<file path="src/rtl/time_of_day_counter.sv">
// Time-of-day counter: prescaled hh:mm:ss with day count, load, alarm and
// 12/24-hour display. Strobes, alarm and load_err are registered pulses.
module time_of_day_counter #(
    parameter int TICKS_PER_SEC = 50,
    parameter int DAY_W         = 8
) (
    input  logic             clock,
    input  logic             reset_n,
    input  logic             run,
    input  logic             mode12,
    input  logic             load,
    input  logic [4:0]       ld_hr,
    input  logic [5:0]       ld_min,
    input  logic [5:0]       ld_sec,
    input  logic             alarm_en,
    input  logic [4:0]       alarm_hr,
    input  logic [5:0]       alarm_min,
    output logic [5:0]       sec,
    output logic [5:0]       min,
    output logic [4:0]       hr,
    output logic [4:0]       hr_disp,
    output logic             pm,
    output logic [DAY_W-1:0] day,
    output logic             sec_tick,
    output logic             min_tick,
    output logic             hr_tick,
    output logic             day_tick,
    output logic             alarm,
    output logic             load_err
);

    localparam int PC_W = (TICKS_PER_SEC > 1) ? $clog2(TICKS_PER_SEC) : 1;
    localparam logic [PC_W-1:0] PC_MAX = PC_W'(TICKS_PER_SEC - 1);

    logic [PC_W-1:0]  pc;
    logic             adv;
    logic             ld_ok;
    logic             sec_wrap;
    logic             min_wrap;
    logic             hr_wrap;
    logic [5:0]       sec_nxt;
    logic [5:0]       min_nxt;
    logic [4:0]       hr_nxt;
    logic [DAY_W-1:0] day_nxt;
    logic             alarm_hit;

    assign adv   = run && (pc == PC_MAX);
    assign ld_ok = (ld_hr <= 5'd23) && (ld_min <= 6'd59) && (ld_sec <= 6'd59);

    assign sec_wrap = (sec == 6'd59);
    assign min_wrap = sec_wrap && (min == 6'd59);
    assign hr_wrap  = min_wrap && (hr == 5'd23);

    // Successor time; only committed on an advance edge.
    always_comb begin
        sec_nxt = sec_wrap ? 6'd0 : sec + 6'd1;
        min_nxt = min;
        hr_nxt  = hr;
        day_nxt = day;
        if (sec_wrap) begin
            min_nxt = (min == 6'd59) ? 6'd0 : min + 6'd1;
        end
        if (min_wrap) begin
            hr_nxt = (hr == 5'd23) ? 5'd0 : hr + 5'd1;
        end
        if (hr_wrap) begin
            day_nxt = day + 1'b1;
        end
    end

    // Out-of-range alarm settings cannot equal a legal successor time.
    assign alarm_hit = alarm_en && sec_wrap
                    && (hr_nxt == alarm_hr)
                    && (min_nxt == alarm_min);

    always_ff @(posedge clock or negedge reset_n) begin
        if (!reset_n) begin
            pc       <= '0;
            sec      <= '0;
            min      <= '0;
            hr       <= '0;
            day      <= '0;
            sec_tick <= 1'b0;
            min_tick <= 1'b0;
            hr_tick  <= 1'b0;
            day_tick <= 1'b0;
            alarm    <= 1'b0;
            load_err <= 1'b0;
        end else begin
            sec_tick <= 1'b0;
            min_tick <= 1'b0;
            hr_tick  <= 1'b0;
            day_tick <= 1'b0;
            alarm    <= 1'b0;
            load_err <= 1'b0;
            if (load && ld_ok) begin
                // A valid load overrides any coinciding advance.
                pc  <= '0;
                sec <= ld_sec;
                min <= ld_min;
                hr  <= ld_hr;
            end else begin
                load_err <= load;
                if (adv) begin
                    pc       <= '0;
                    sec      <= sec_nxt;
                    min      <= min_nxt;
                    hr       <= hr_nxt;
                    day      <= day_nxt;
                    sec_tick <= 1'b1;
                    min_tick <= sec_wrap;
                    hr_tick  <= min_wrap;
                    day_tick <= hr_wrap;
                    alarm    <= alarm_hit;
                end else if (run) begin
                    pc <= pc + 1'b1;
                end
            end
        end
    end

    always_comb begin
        hr_disp = hr;
        if (mode12) begin
            if (hr == 5'd0) begin
                hr_disp = 5'd12;
            end else if (hr > 5'd12) begin
                hr_disp = hr - 5'd12;
            end
        end
    end

    assign pm = (hr >= 5'd12);

endmodule

</file>
<file path="config.mk">
export PLATFORM = asap7
export DESIGN_NAME = time_of_day_counter
export DESIGN_NICKNAME = d
export VERILOG_FILES = /design/src/rtl/time_of_day_counter.sv
export SDC_FILE = /design/constraint.sdc
export NUM_CORES = 1
export LEC_CHECK = 0
export ABC_AREA = 1
export BUFFER_PORTS_ARGS = -buffer_cell BUFx3_ASAP7_75t_R
export CAP_MARGIN = 0
export CORE_MARGIN = 1
export CORE_UTILIZATION = 40
export CORNER = BC
export DETAILED_ROUTE_END_ITERATION = 7
export PLACE_DENSITY_LB_ADDON = 0.25
export SYNTH_ARGS = -nofsm -noshare
export SYNTH_HDL_FRONTEND = slang
export SYNTH_SLANG_ARGS = --single-unit
</file>
<file path="constraint.sdc">
# times in ps, capacitances in fF
create_clock -name clock -period 237 [get_ports clock]
set_input_delay 23.7 -clock clock [delete_from_list [all_inputs] [get_ports clock]]
set_output_delay 23.7 -clock clock [all_outputs]
set_load 2 [all_outputs]
</file>
[After elaboration in Yosys (flattened, before gate mapping)]
Index checks and enable logic that the tools add are counted.
Storage, ports and cells
  word-level logic and storage cells: 70
  bits in registers: 37
  output and inout bits: 37
  input port bits: 34
Cells by class
  equality and inequality tests: 6
  $lt $le $gt $ge: 5
  bitwise gates (word level): 1
  add/sub/neg operators: 6
  multiplexer cells: 28
  reductions and logical operators: 13
Operators by type and width (count)
  6-bit two-way mux: 10
  5-bit two-way mux: 7
  6-bit by 1-bit adder with 6-bit output (second input constant): 3
  6-bit equality test (second input constant): 3
  6-bit <= comparator (second input constant): 2
  1-bit two-way mux: 11
  1-bit logical AND: 9
  8-bit by 1-bit adder with 8-bit output (second input constant): 1
  6-bit equality test: 1
  5-bit by 1-bit adder with 5-bit output (second input constant): 1
  5-bit equality test: 1
  5-bit equality test (second input constant): 1
  5-bit by 4-bit greater-or-equal comparator with 1-bit output (second input constant): 1
  5-bit by 4-bit > comparator with 1-bit output (second input constant): 1
  5-bit <= comparator (second input constant): 1
  5-bit zero test: 1
  5-bit by 4-bit subtractor with 5-bit output (second input constant): 1
  3-bit AND reduction: 1
  3-bit nonzero test: 1
  2-bit nonzero test: 1
  1-bit inverter: 1

[Longest topological paths before layout]
  depth in word-level cells: 8
  depth in mapped cells: 12
  gate-level depth less buffers: 11

[Worst setup path after synthesis]
OpenSTA, ideal clock, no wires.
  path kind: register -> register
  start point: reg sec[0]
  end point: reg alarm
  required time: 222.2 ps
  stages on the path, launching flop included: 12
  arrival: 209.2 ps
  slack: 13.0 ps
  path buffers: 1
  period minus slack after synthesis: 224.0 ps
  library setup time: 14.8 ps
  cells stage by stage: DFFASRHQNx1 NOR2x2 NAND2x1 NOR2x2 BUFx6f NAND2x1 OAI21x1 NAND3x1 NAND2x1 NOR2x1 NAND2x1 NOR2x2
On the way
  word-level cells in the longest chain between the ends: 8
  elaborated cells between the ends (all ways): 11
  classes of those cells: eq/ne: 3; mux: 4; reduce/logical: 4
Ends and longest elaborated chain
  from (decl): line 18  | output logic [5:0] sec,
  from (signal assigned): line 99  | sec <= ld_sec;
  from (signal assigned): line 106  | sec <= sec_nxt;
  6-bit equality test (*): line 50  | assign sec_wrap = (sec == 6'd59);
  1-bit logical AND: line 51  | assign min_wrap = sec_wrap && (min == 6'd59);
  5-bit two-way mux: line 63  | if (min_wrap) begin
  5-bit equality test: line 73  | && (hr_nxt == alarm_hr)
  1-bit logical AND: line 73
  1-bit logical AND (*): line 74  | && (min_nxt == alarm_min);
  1-bit two-way mux (*): line 104  | if (adv) begin
  1-bit two-way mux (*): line 96  | if (load && ld_ok) begin
  to (signal assigned): line 114  | alarm <= alarm_hit;
  to (decl): line 28  | output logic alarm,
Every way passes the cells marked *; elsewhere a longest branch is shown, timed or not.
A chain may end at the register's enable or synchronous reset.

[Worst setup path after layout]
  start point: reg hr[2]
  end point: out hr_disp[2]
On the way
  word-level cells in the longest chain between the ends: 4
  elaborated cells between the ends (all ways): 6
  classes of those cells: add/sub: 1; order compare: 1; mux: 3; reduce/logical: 1
Ends and longest elaborated chain
  from (decl): line 20  | output logic [4:0] hr,
  from (signal assigned): line 101  | hr <= ld_hr;
  from (signal assigned): line 108  | hr <= hr_nxt;
  5-bit by 4-bit subtractor with 5-bit output / 5-bit by 4-bit > comparator with 1-bit output (equally long branches): line 128, 127
  5-bit two-way mux: line 127  | end else if (hr > 5'd12) begin
  5-bit two-way mux: line 125  | if (hr == 5'd0) begin
  5-bit two-way mux (*): line 124  | if (mode12) begin
  to (decl): line 21  | output logic [4:0] hr_disp,
Marked as above.

==> metrics.cfg <==
[clocking]
cts_buffer_depth = 2
clock_sinks = 37
clk_pin_slew_ps = 29
cts-root-buf = BUFx2
cts_resized = 0
clock_latency_ps = 41
cts_buffers = 5
cts_tree = done
htreeDepth = 2

[cells_and_area]
drive_above_1_share_pct = 34.02
num-nets-final = 515
syn_to_final_growth_pct = 29.51
instances_no_fill = 558
fill_cells = 628
final_cell_mix = 87 x BUFx3, 61 x INVx1, 38 x NAND2x1
multiInputGateArea_um2 = 25.38
finalInstanceArea_um2 = 56.50
mostFrequentLayoutCell = BUFx3
n_antenna_cell = 0
seqCellArea_um2 = 14.03

[power]
p_sw_w = 0.0002795
worst_ir_drop_vdd_v = 0.003485
power_w = 0.0006811
power_density_nw_per_um2 = 12060
seqPwrFrac_pct = 32.2
internal_power_w = 0.0004016
combPwrFrac_pct = 45.0
leakage_nw = 30.61
clkPwrFrac_pct = 22.8
swShare_pct = 41.03

[synth]
yosys.area_share.adder_pct = 0
syn_area_um2 = 43.62
synth_flop_cell = DFFASRHQNx1
synth_seq_cells = 37
ys_types = 33
synth_simple_gate_area_share_pct = 33.66
synth_comb_area_leader = simple AND/OR/NAND/NOR gates
ys_async_sr_fraction_pct = 100.0
synth.yosys.seq_area_share_pct = 32.15
syn_area_per_cell_um2 = 0.1268
synth_compound_area_share_pct = 20.42
synthCells = 344
synthXorXnorAreaFrac_pct = 4.111
yosysWarnings = 1

[routing]
ant_nets = 0
dr.pass1.iters = 4
vias = 3454
m4_length_um = 89
drt-vias-per-instance = 6.190
drt_wl_total_um = 939
dr_wl_m3_um = 477
wire_per_inst_um = 1.683
wl_m2_um = 330
drcViolationCount = 0
drt_iter0_drc = 101

[sta]
fin_crit_sh_pct = 96.42
setup_violations = 0
fin_ws_ps = 8.485
slew_violations = 0
holdWs_ps = 3.390
fin_crit_ps = 228.5
max_slew.worst_pin.slew_ps = 94.51
maxClockFrequency_ghz = 4.376
hold_viol = 0
fin_skew_ps = 3.789
max_slew_margin_pct = 70.46

[floorplan]
io-pin-count = 71
die_area_um2 = 154.8
std_cell_rows = 38
core-area_um2 = 106.4
dieHeight_um = 12.44
start_util_pct = 41.01
die_width_um = 12.44

[grt]
track_usage_pct = 7.660
grt_pass1_wl_um = 1514
gr-total-overflow = 0
grt_max_degree = 38
first_global_vias = 3398

[job]
cap_violations = 0

[worst_setup_path]
crit_required_ps = 213
crit_arrival_ps = 205
reg2reg_from = sec[1]
critPathKind = reg2out
cp_max_fo = 4
start_kind = register
startpoint = hr[2]
endpoint_kind = output pin

[placement]
post_dp_cell_area_um2 = 53.87
portBuffers = 70
place_ws_ps = 8.542
place_congestion = 0.5271
dpl.hpwl_um = 742
placed_cells = 530

[run_status]
status = completed

[worst_hold_path]
hold_start = load
hold_path_class = in2reg

-- power groups by stage --
stage | combinational, W | clock (W) | sequential [W]
after floorplan | 0.000203 | 0 | 0.000230
after global placement | 0.000286 | 0 | 0.000230
after detailed placement | 0.000287 | 0 | 0.000231
after CTS | 0.000297 | 0.000158 | 0.000223
after global routing | 0.000321 | 0.000165 | 0.000221
final | 0.000306 | 0.000155 | 0.000219
-- layer usage --
metal	up-vias	track usage, %
M4	45	2.632
M1	1345	-
M7	-	0
M2	1866	15.92
M6	0	0
M3	196	16.28
M5	2	2.450
-- registers in the layout (all words and copies together) (netlist names), 5 cells and up --
signal and count:
sec 6, pc 6, day 8, min 6, hr 5
-- synthesized netlist by cell type (2+ instances only) --
| master | n | area (um2) |
|---|---|---|
| NAND2x2 | 4 | 0.5832 |
| OR2x2 | 3 | 0.2624 |
| BUFx2 | 7 | 0.5103 |
| OAI21x1 | 19 | 2.216 |
| XOR2x2 | 8 | 1.283 |
| NOR2x2 | 8 | 1.166 |
| AND2x2 | 10 | 0.8748 |
| AOI21x1 | 19 | 2.216 |
| INVx2 | 4 | 0.2333 |
| NOR2x1 | 24 | 2.100 |
| AO221x1 | 11 | 1.604 |
| INVx3 | 2 | 0.1458 |
| AND4x1 | 2 | 0.2041 |
| NAND3x1 | 14 | 2.245 |
| XOR2x1 | 2 | 0.3499 |
| AO32x1 | 2 | 0.2333 |
| OA21x2 | 7 | 0.7144 |
| INVx1 | 61 | 2.668 |
| BUFx3 | 2 | 0.1750 |
| DFFASRHQNx1 | 37 | 14.03 |
| AO21x1 | 13 | 1.137 |
| NAND2x1 | 38 | 3.324 |
| BUFx6f | 3 | 0.4374 |
| AND3x1 | 28 | 2.449 |
| AO22x1 | 4 | 0.5249 |
| NOR3x1 | 5 | 0.8019 |
-- critical path: stages (launching register included) --
cell	delay, ps
DFFASRHQNx1	49
BUFx3	19
NOR2x1	9
INVx1	13
NAND2x1	10
OA211x2	27
INVx1	8
AO22x1	16
BUFx3	14
-- kinds of logic (layout without fill, tap and decap cells) --
kind of cell | count (synthesis) | after routing
compound gates | 77 | 77
xor+xnor | 11 | 11
flops | 37 | 37
simple gates | 139 | 139
other cells | 1 | 37
buf+inv | 79 | 181
-- final timing paths --
check | end | depth (start not counted) | slack (ps)
setup / recovery | hr_disp[2] | 8 | 8
hold / removal | load_err | 3 | 3
setup reg to reg | alarm | 12 | 9
hold reg to reg | day[2] | 1 | 41
max in group asynchronous | min[2] | 3 | 200
min in group asynchronous | day_tick | 3 | 6
-- layout make-up --
type | count | share of cell area (%)
Multi-Input combinational cell | 227 | 44.93
Sequential cell | 37 | 24.83
Timing Repair Buffer | 106 | 16.31
Inverter | 67 | 5.394
Tap cell | 76 | 3.923
Tie cell | 37 | 2.865
Clock buffer | 6 | 1.058
Clock inverter | 2 | 0.6968
-- timing repair --
item                                    4_1_cts  5_1_grt
hold buffers                                 14        2
setup buffers                                 1        3
endpoints found under the setup margin        2        1
endpoints found under the hold margin        50        5
pin swaps                                     0        1
-- per-stage QoR --
step                      setup TNS (ps)  util [%]
final                                  0     53.11
after global routing              -1.245     53.11
after CTS                              0     52.62
after detailed placement               0     50.64
after global placement                 0     50.64
after floorplan                        0         -
(Power assumes the default switching activity.)
